$ cat config.mk
export PLATFORM = asap7
export DESIGN_NAME = tap_vector_assembler_flat
export DESIGN_NICKNAME = d
export VERILOG_FILES = /design/src/rtl/tap_vector_assembler_if.sv /design/src/rtl/tap_vector_assembler.sv /design/src/flat_wrapper.sv
export SDC_FILE = /design/constraint.sdc
export NUM_CORES = 1
export LEC_CHECK = 0
export BUFFER_PORTS_ARGS = -buffer_cell BUFx2_ASAP7_75t_R
export CAP_MARGIN = 5
export CORE_AREA = 0.5 0.5 8.9 12.4
export CORNER = TC
export DETAILED_ROUTE_END_ITERATION = 10
export DIE_AREA = 0 0 9.4 12.9
export PLACE_DENSITY = 0.84
export RECOVER_POWER = 25
export SLEW_MARGIN = 20
export SYNTH_ARGS = -nofsm -noshare
export SYNTH_HDL_FRONTEND = slang
export SYNTH_SLANG_ARGS = --single-unit
$ cat constraint.sdc
# times in ps, capacitances in fF
create_clock -name clk -period 410 [get_ports clk]
set_clock_uncertainty 20 [all_clocks]
set_input_delay 82 -clock clk [delete_from_list [all_inputs] [get_ports clk]]
set_output_delay 82 -clock clk [all_outputs]
set_load 5 [all_outputs]
$ cat src/rtl/tap_vector_assembler_if.sv
// Handshake bundle for the tap vector assembler: serial sample input side
// and parallel seven-lane output side. The assembler uses the slave view.
interface tap_vector_assembler_if #(
  parameter int W = 12
);
  logic                in_valid;
  logic signed [W-1:0] in_sample;
  logic                in_ready;
  logic                out_valid;
  logic                out_ready;
  logic signed [W-1:0] a_o;
  logic signed [W-1:0] b_o;
  logic signed [W-1:0] c_o;
  logic signed [W-1:0] d_o;
  logic signed [W-1:0] e_o;
  logic signed [W-1:0] f_o;
  logic signed [W-1:0] g_o;

  modport master (
    output in_valid, in_sample, out_ready,
    input  in_ready, out_valid, a_o, b_o, c_o, d_o, e_o, f_o, g_o
  );

  modport slave (
    input  in_valid, in_sample, out_ready,
    output in_ready, out_valid, a_o, b_o, c_o, d_o, e_o, f_o, g_o
  );
endinterface

$ cat src/rtl/tap_vector_assembler.sv
// Collects seven consecutive signed samples into one parallel vector (a oldest,
// g newest), in block or sliding-window mode, with synchronous flush.
module tap_vector_assembler #(
  parameter int W     = 12,
  parameter int SLIDE = 0,
  parameter int CNT_W = 8
) (
  input  logic                  clk,
  input  logic                  rst,
  input  logic                  flush,
  tap_vector_assembler_if.slave bus,
  output logic [CNT_W-1:0]      vec_cnt
);

  typedef enum logic {
    S_FILL = 1'b0,
    S_HOLD = 1'b1
  } state_e;

  state_e              state_q;
  logic [2:0]          fill_q;
  logic                out_valid_q;
  logic [CNT_W-1:0]    cnt_q;
  logic [CNT_W-1:0]    cnt_d;
  logic signed [W-1:0] lane_q [7];
  logic signed [W-1:0] lane_d [7];
  logic                accept;
  logic                emit;

  // While holding, input is only taken when the held vector leaves this cycle.
  assign bus.in_ready  = (state_q == S_FILL) ? 1'b1 : bus.out_ready;
  assign bus.out_valid = out_valid_q;
  assign accept        = bus.in_valid && bus.in_ready;
  assign emit          = out_valid_q && bus.out_ready;

  always_comb begin
    for (int i = 0; i < 6; i++) begin
      lane_d[i] = lane_q[i+1];
    end
    lane_d[6] = bus.in_sample;
    cnt_d     = cnt_q + {{(CNT_W-1){1'b0}}, emit};
  end

  always_ff @(posedge clk) begin
    if (rst) begin
      state_q     <= S_FILL;
      fill_q      <= 3'd0;
      out_valid_q <= 1'b0;
      cnt_q       <= '0;
      for (int i = 0; i < 7; i++) lane_q[i] <= '0;
    end else if (flush) begin
      state_q     <= S_FILL;
      fill_q      <= 3'd0;
      out_valid_q <= 1'b0;
      for (int i = 0; i < 7; i++) lane_q[i] <= '0;
    end else begin
      if (accept) begin
        for (int i = 0; i < 7; i++) lane_q[i] <= lane_d[i];
      end
      cnt_q <= cnt_d;
      case (state_q)
        S_FILL: begin
          if (accept) begin
            fill_q <= fill_q + 3'd1;
            if (fill_q == 3'd6) begin
              state_q     <= S_HOLD;
              out_valid_q <= 1'b1;
            end
          end
        end
        S_HOLD: begin
          // Sliding mode keeps the window; an emit without a new sample leaves it one short.
          if (emit) begin
            if (SLIDE == 0) begin
              state_q     <= S_FILL;
              out_valid_q <= 1'b0;
              fill_q      <= accept ? 3'd1 : 3'd0;
            end else if (!accept) begin
              state_q     <= S_FILL;
              out_valid_q <= 1'b0;
              fill_q      <= 3'd6;
            end
          end
        end
        default: begin
          state_q     <= S_FILL;
          out_valid_q <= 1'b0;
          fill_q      <= 3'd0;
        end
      endcase
    end
  end

  assign bus.a_o = lane_q[0];
  assign bus.b_o = lane_q[1];
  assign bus.c_o = lane_q[2];
  assign bus.d_o = lane_q[3];
  assign bus.e_o = lane_q[4];
  assign bus.f_o = lane_q[5];
  assign bus.g_o = lane_q[6];
  assign vec_cnt = cnt_q;

endmodule

$ cat src/flat_wrapper.sv
// flat-port wrapper written by rule: the top's interface ports become plain ports
module tap_vector_assembler_flat 
#(
  parameter int W     = 12,
  parameter int SLIDE = 0,
  parameter int CNT_W = 8
)
  (clk, rst, flush, vec_cnt, bus_in_valid, bus_in_sample, bus_out_ready, bus_in_ready, bus_out_valid, bus_a_o, bus_b_o, bus_c_o, bus_d_o, bus_e_o, bus_f_o, bus_g_o);
  tap_vector_assembler_if #(.W(W)) bus_i ();
  input  logic clk;
  input  logic rst;
  input  logic flush;
  output logic [CNT_W-1:0] vec_cnt;
  input wire logic [$bits(bus_i.in_valid)-1:0] bus_in_valid;
  input wire logic [$bits(bus_i.in_sample)-1:0] bus_in_sample;
  input wire logic [$bits(bus_i.out_ready)-1:0] bus_out_ready;
  output wire logic [$bits(bus_i.in_ready)-1:0] bus_in_ready;
  output wire logic [$bits(bus_i.out_valid)-1:0] bus_out_valid;
  output wire logic [$bits(bus_i.a_o)-1:0] bus_a_o;
  output wire logic [$bits(bus_i.b_o)-1:0] bus_b_o;
  output wire logic [$bits(bus_i.c_o)-1:0] bus_c_o;
  output wire logic [$bits(bus_i.d_o)-1:0] bus_d_o;
  output wire logic [$bits(bus_i.e_o)-1:0] bus_e_o;
  output wire logic [$bits(bus_i.f_o)-1:0] bus_f_o;
  output wire logic [$bits(bus_i.g_o)-1:0] bus_g_o;
  assign bus_i.in_valid = bus_in_valid;
  assign bus_i.in_sample = bus_in_sample;
  assign bus_i.out_ready = bus_out_ready;
  assign bus_in_ready = bus_i.in_ready;
  assign bus_out_valid = bus_i.out_valid;
  assign bus_a_o = bus_i.a_o;
  assign bus_b_o = bus_i.b_o;
  assign bus_c_o = bus_i.c_o;
  assign bus_d_o = bus_i.d_o;
  assign bus_e_o = bus_i.e_o;
  assign bus_f_o = bus_i.f_o;
  assign bus_g_o = bus_i.g_o;
  tap_vector_assembler #(.W(W), .SLIDE(SLIDE), .CNT_W(CNT_W)) u_core (.clk(clk), .rst(rst), .flush(flush), .bus(bus_i), .vec_cnt(vec_cnt));
endmodule
==> results of run 1 <==
[worst max-delay path: stages, from the launching register on]
cell,delay [ps]
DFFHQNx1,82
OA21x2,52
NAND2x1,22
BUFx3,99
OAI22x1,30
[worst min path at each step]
stage / startpoint / end
final: bus_in_sample[0] / u_core.lane_q[6][0]
after global placement: u_core.lane_q[0][6] / u_core.lane_q[0][6]
after detailed placement: u_core.lane_q[0][6] / u_core.lane_q[0][6]
after global routing: bus_in_sample[4] / u_core.lane_q[6][4]
after CTS: bus_in_sample[0] / u_core.lane_q[6][0]
after floorplan: u_core.lane_q[0][0] / u_core.lane_q[0][0]
[cell type report]
class                   instances  area, um^2
clock buffers                  11        1.56
clock inverters                 5       0.714
fillers                       527        31.5
inverters                     100        4.37
multi-input cells             163        19.2
flip-flops and latches         97        28.3
well taps                      86        2.51
repair buffers                113        8.38
[synth_stat cells, drive strengths merged]
library cell / count
INV: 100
DFFHQN: 97
OAI22: 60
BUF: 21
NOR2: 17
AO21: 15
OAI21: 13
OR4: 13
AND3: 7
OR3: 7
NAND2: 5
OA21: 5
OR2: 4
AND2: 3
OA211: 3
AND4: 2
AND5: 2
OR5: 2
XNOR2: 2
AO31: 1
AO32: 1
OA31: 1
[logic make-up (layout without fill, tap and decap cells)]
logic type	after synthesis	in the layout	share of synthesized area, %
compound gates	99	99	24.3
buf+inv	121	229	12.3
flops	97	97	52.2
simple gates	62	62	10.6
xor+xnor	2	2	0.592
[registers in the layout (all words and copies together) (netlist names)]
register and count:
u_core.lane_q 84, u_core.vec_cnt 8, u_core.fill_q 3, u_core.bus.out_valid 1, u_core.state_q 1
[metal layers]
| layer | GRT usage (%) | up-vias | routed length [um] |
|---|---|---|---|
| M5 | 4.86 | 0 | 47 |
| M2 | 18.6 | 1836 | 333 |
| M4 | 2.24 | 62 | 57 |
| M6 | 0 | 0 | 0 |
| M7 | 0 | - | 0 |
| M1 | - | 1453 | - |
| M3 | 17.9 | 177 | 429 |
[where the power goes]
part / switching [mW] / internal [mW]
Clock: 0.0989 / 0.0818
Combinational: 0.0165 / 0.00651
Sequential: 0.00201 / 0.280
Total: 0.117 / 0.368
[cell usage in the layout, fill, tap and decap left out, drive strengths merged, types with 2 or more instances in the layout]
| master | Yosys | routed |
|---|---|---|
| AND2 | 3 | 3 |
| AND3 | 7 | 7 |
| AND4 | 2 | 2 |
| AND5 | 2 | 2 |
| AO21 | 15 | 15 |
| BUF | 21 | 124 |
| DFFHQN | 97 | 97 |
| INV | 100 | 104 |
| NAND2 | 5 | 5 |
| NOR2 | 17 | 17 |
| OA21 | 5 | 5 |
| OA211 | 3 | 3 |
| OAI21 | 13 | 13 |
| OAI22 | 60 | 60 |
| OR2 | 4 | 4 |
| OR3 | 7 | 7 |
| OR4 | 13 | 13 |
| OR5 | 2 | 2 |
| XNOR2 | 2 | 2 |
==> metrics.md, run 1 <==
| Metric | Value |
|---|---|
| Status | `finished clean` |
| Crit path launch | `u_core.state_q` |
| Post-DP HPWL | `650 um` |
| Pre-antenna DRT Iters | `3` |
| Pin count of the biggest net entering global routing | `73` |
| Layout area overhead | `20.0%` |
| Row count | `43` |
| Reg2Reg Setup Slack | `70 ps` |
| RSZ-0062 raised after global routing | `no` |
| ANT cells | `0` |
| PostCTS Resize Cnt | `0` |
| Final Instance Count excl. Fillers | `575` |
| Final core occ | `67.4%` |
| Fin Hold WS | `14.2 ps` |
| Nets | `501` |
| ANT nets after route | `0` |
| Worst r2r src | `u_core.state_q` |
| Hold depth | `2` |
| Core area | `a little under 100 um^2` |
| Die extent in x | `9.40 um` |
| Power consumption | `approximately 0.5 mW` |
| Clk pin slew, worst setup/hold paths | `about 30 ps` |
| Final worst setup slack | `69.9 ps` |
| Placed Area | `between 60 and 70 um^2` |
| Synth Cell Area | `54.2 um^2` |
| Endpoints failing setup | `0` |
| Clock latency at the later pin of the worst-skew pair | `66 ps` |
| Starting Density | `56.1%` |
| Via density | `around 6.1` |
| GPL Wtd Cong | `0.536` |
| Setup CP Type | `flip-flop to flip-flop` |
| Worst vdd ir | `3.91 mV` |
| CTS tree | `built` |
| Crit path max fanout | `60` |
| Htree depth | `3` |
| CTS Sinks | `97` |
| Design area | `65.1 um^2` |
| Register area share after synthesis | `52.2%` |
| Fmax | `2940 MHz` |
| Gr usage total | `8.90%` |
| Post-CTS Setup Bufs | `0` |
| Root Buffer | `BUFx4` |
| Synthesized Nets | `~400` |
| Global route overflow | `0` |
| Final Max Slew Viols | `0` |
| Worst EP required | `roughly 450 ps` |
| Period minus WS final | `340 ps` |
| Ports | `111` |
| Cells on worst reg2reg path | `4` |
| First-pass GRT wire length | `1.41 mm` |
| Via count | `3528` |
| Seq cells post-synth | `97` |
| Power per cell area | `7470 nW/um^2` |
| RR Endpoint | `u_core.lane_q[2][7]` |
| Routed WL | `about 870 um` |
| Vias in the first global route | `3393` |
| Netlist cell types | `28` |
| Full die area | `121 um^2` |
| Synth top area share | `52.2%` |
| Post-detailed-route DRC marker count | `0` |
| Critical Path Start Type | `flip-flop` |
| CTS buffer count | `9` |
| CP Capture Type | `flip-flop` |
| DR WL/cell | `between 1.5 and 2 um` |
| Period utilisation layout | `83.0%` |
| Share of post-route cells with drive strength above 1 | `32.3%` |
| Syn_area_per_cell | `approximately 0.14 um^2` |
| Leakage | `58.7 nW` |
| CTS Hold Bufs | `0` |
| Arrival time at the worst endpoint | `378 ps` |
| Pre-CTS setup slack | `77.7 ps` |
| Cells after synthesis | `381` |
| Port buffer count | `110` |
| Synth warn | `1` |
| Final Hold Vio Count | `0` |
| Area leader, netlist | `DFFHQNx1` |
| MaxCap Viol Count | `0` |
| Top cells by area, synth | `DFFHQNx1 (52%), OAI22x1 (16%), INVx1 (8.0%)` |
| Die Y-Extent | `12.9 um` |
| Setup crit end | `u_core.lane_q[2][7]` |
| Hold crit path type | `input pin to flip-flop` |
| Worst slew pin tran | `226 ps` |
| Dpl cells | `559` |
| Post-route setup TNS | `0 ps` |
| CTS max path bufs | `2` |
| Relative slew slack | `a little under 30%` |
| Initial drt markers | `45` |
Power figures use the tool's default switching activity.
==> run 2, diff against run 1 <==
Settings changed: CORE_AREA 0.5 0.5 8.9 12.4 to 0.5 0.5 9.6 13.4, DIE_AREA 0 0 9.4 12.9 to 0 0 10.1 13.9, PLACE_DENSITY 0.84 to 0.76.
Clock period 410 ps to 310 ps, I/O delays scaled along.
==> metrics.md, run 2 (synthesis results as in run 1) <==
| Metric | Value |
|---|---|
| Status | `finished clean (unchanged)` |
| First-pass GRT wire length | `1.41 mm (about the same)` |
| Commonest non-fill, non-tap cell in the layout | `BUFx2 (unchanged)` |
| M3 GRT Util | `16.0% (was 17.9%)` |
| Fin Hold WS | `11.3 ps (was 14.2 ps)` |
| Pre-antenna DRT Iters | `3 (unchanged)` |
| Worst slew pin tran | `229 ps (was 226 ps)` |
| Post-route setup TNS | `0 ps (unchanged)` |
| Area of the multi-input gates | `19.2 um^2 (unchanged)` |
| Root Buffer | `BUFx4 (unchanged)` |
| Crit-path cells | `OA21x2 > OR3x1 > BUFx3 > OAI22x1 (was OA21x2 > NAND2x1 > BUFx3 > OAI22x1)` |
| Power per cell area | `9980 nW/um^2 (was 7470 nW/um^2)` |
| Crit path max fanout | `46 (was 60)` |
| Slowest Stage Delay on Critical Path | `65 ps (was 99 ps)` |
| DR WL/cell | `1.45 um (was 1.51 um)` |
| Clock Power Share | `38.9% (was 37.2%)` |
| Period utilisation layout | `94.1% (was 83.0%)` |
| Register Area | `28.3 um^2 (unchanged)` |
| Worst Path Buf+Inv | `1 (unchanged)` |
| Core area | `114 um^2 (was 96.5 um^2)` |
| Wl on M2 | `324 um (was 333 um)` |
| Arrival time at the worst endpoint | `319 ps (was 378 ps)` |
| RSZ-0062 raised after global routing | `no (unchanged)` |
| Grt peak-use layer | `M3 (was M2)` |
| Endpoints failing setup | `0 (unchanged)` |
| Via density | `5.89 (was 6.14)` |
| CTS Sinks | `97 (unchanged)` |
| Worst Hold Launch | `bus_in_sample[2] (was bus_in_sample[0])` |
| Worst r2r src | `u_core.state_q (unchanged)` |
| Htree depth | `3 (unchanged)` |
| Clock latency at the later pin of the worst-skew pair | `66 ps (about the same)` |
| ANT nets after route | `0 (unchanged)` |
| Critical Path Start Type | `flip-flop (unchanged)` |
| M3 routed WL | `435 um (was 429 um)` |
| Sequential power share | `56.1% (was 58.0%)` |
| Biggest register | `u_core.lane_q (unchanged)` |
| M4 GRT Util | `2.28% (was 2.24%)` |
| Critical path's slowest cell | `BUFx3 (unchanged)` |
| Row count | `47 (was 43)` |
| Die extent in x | `10.1 um (was 9.40 um)` |
| Layout area overhead | `22.9% (was 20.0%)` |
| Post-DP HPWL | `647 um (was 650 um)` |
| Max reg flops | `84 (unchanged)` |
| CTS Hold Bufs | `12 (was 0)` |
| Nets | `517 (was 501)` |
| Final Max Slew Viols | `0 (unchanged)` |
| Top delay family on crit path | `compound AO/OA/AOI/OAI gates (was buffers and inverters)` |
| M2 usage | `15.6% (was 18.6%)` |
| Routed length on M4 | `63 um (was 57 um)` |
| CP Capture Type | `flip-flop (unchanged)` |
| Placed Area | `63.6 um^2 (was 62.9 um^2)` |
| Setup CP Type | `flip-flop to flip-flop (unchanged)` |
| GPL Wtd Cong | `0.531 (was 0.536)` |
| Crit path launch | `u_core.state_q (unchanged)` |
| CTS buffer count | `9 (unchanged)` |
| Relative slew slack | `28.5% (was 29.3%)` |
| Routed WL | `870 um (was 869 um)` |
| Share of post-route cells with drive strength above 1 | `34.7% (was 32.3%)` |
| Initial drt markers | `69 (was 45)` |
| Fmax | `3430 MHz (was 2940 MHz)` |
| Via count | `3526 (was 3528)` |
| Port buffer count | `110 (unchanged)` |
| Period minus WS final | `292 ps (was 340 ps)` |
| Hold crit path type | `input pin to flip-flop (unchanged)` |
| CTS tree | `built (unchanged)` |
| Starting Density | `47.4% (was 56.1%)` |
| Pint | `0.512 mW (was 0.368 mW)` |
| PostCTS Resize Cnt | `0 (unchanged)` |
| Global route overflow | `0 (unchanged)` |
| Worst EP required | `338 ps (was 448 ps)` |
| Logic pwr share | `5.0% (was 4.8%)` |
| Sw Share | `22.9% (was 24.2%)` |
| MaxCap Viol Count | `0 (unchanged)` |
| ANT cells | `0 (unchanged)` |
| # fillers | `643 (was 527)` |
| Final Hold Vio Count | `0 (unchanged)` |
| Die Y-Extent | `13.9 um (was 12.9 um)` |
| Full die area | `140 um^2 (was 121 um^2)` |
| Most frequent cells in the layout | `BUFx2 (125), INVx1 (99), DFFHQNx1 (97), OAI22x1 (60), NOR2x1 (17) (was BUFx2 (111), INVx1 (100), DFFHQNx1 (97), OAI22x1 (60), NOR2x1 (17))` |
| Design area | `66.6 um^2 (was 65.1 um^2)` |
| Pin count of the biggest net entering global routing | `47 (was 73)` |
| Vias in the first global route | `3433 (was 3393)` |
| Gr usage total | `7.68% (was 8.90%)` |
| Ports | `111 (unchanged)` |
| Worst vdd ir | `2.85 mV (was 3.91 mV)` |
| Switching pwr | `0.152 mW (was 0.117 mW)` |
| Leakage | `60.1 nW (was 58.7 nW)` |
| Post-detailed-route DRC marker count | `0 (unchanged)` |
| Clk pin slew, worst setup/hold paths | `31 ps (was 30 ps)` |
| CTS max path bufs | `2 (unchanged)` |
| Post-CTS Setup Bufs | `0 (unchanged)` |
==> run 2: power groups by stage <==
stage	registers (mW)	clock network, mW	logic, mW
after floorplan	0.389	0	0.0264
after global placement	0.389	0	0.0319
after detailed placement	0.389	0	0.0321
after CTS	0.373	0.262	0.0346
after global routing	0.373	0.274	0.0349
final	0.373	0.258	0.0333
==> run 2: cell type report <==
cell class                      count  share of cell area [%]
Sequential cell                    97                    42.5
Timing Repair Buffer              129                    14.2
Clock inverter                      3                   0.744
Inverter                          100                    6.59
Clock buffer                       13                    2.98
Multi-Input combinational cell    163                    28.9
Tap cell                           94                    4.12
==> run 2: worst min-delay path: stages <==
cell and delay [ps]:
BUFx2 15, BUFx2 17, AO21x2 22
==> run 2: per-layer routing <==
layer  up-vias  part of all wire, %
M7           -                    0
M6           0                    0
M5           0                  5.3
M4          67                  7.2
M3         158                   50
M2        1816                   37
M1        1485                    -
==> run 2: path summary, 6_finish.rpt <==
kind | endpoint | slack [ps] | cells past startpoint
setup reg to reg | u_core.lane_q[2][7] | 18 | 4
setup / recovery | u_core.lane_q[2][7] | 18 | 4
hold reg to reg | u_core.lane_q[3][6] | 30 | 1
hold / removal | u_core.lane_q[6][2] | 11 | 3
==> run 2: stage by stage <==
stage               power, mW  utilization, %  cells  worst slack, ps
finish                  0.665            58.2    599             18.4
global route            0.682            58.2    599             13.5
CTS                     0.669            58.5    599             23.0
detailed placement      0.421            55.5    571             32.0
global placement        0.421            55.5    571             32.2
floorplan               0.415               -    381             51.6
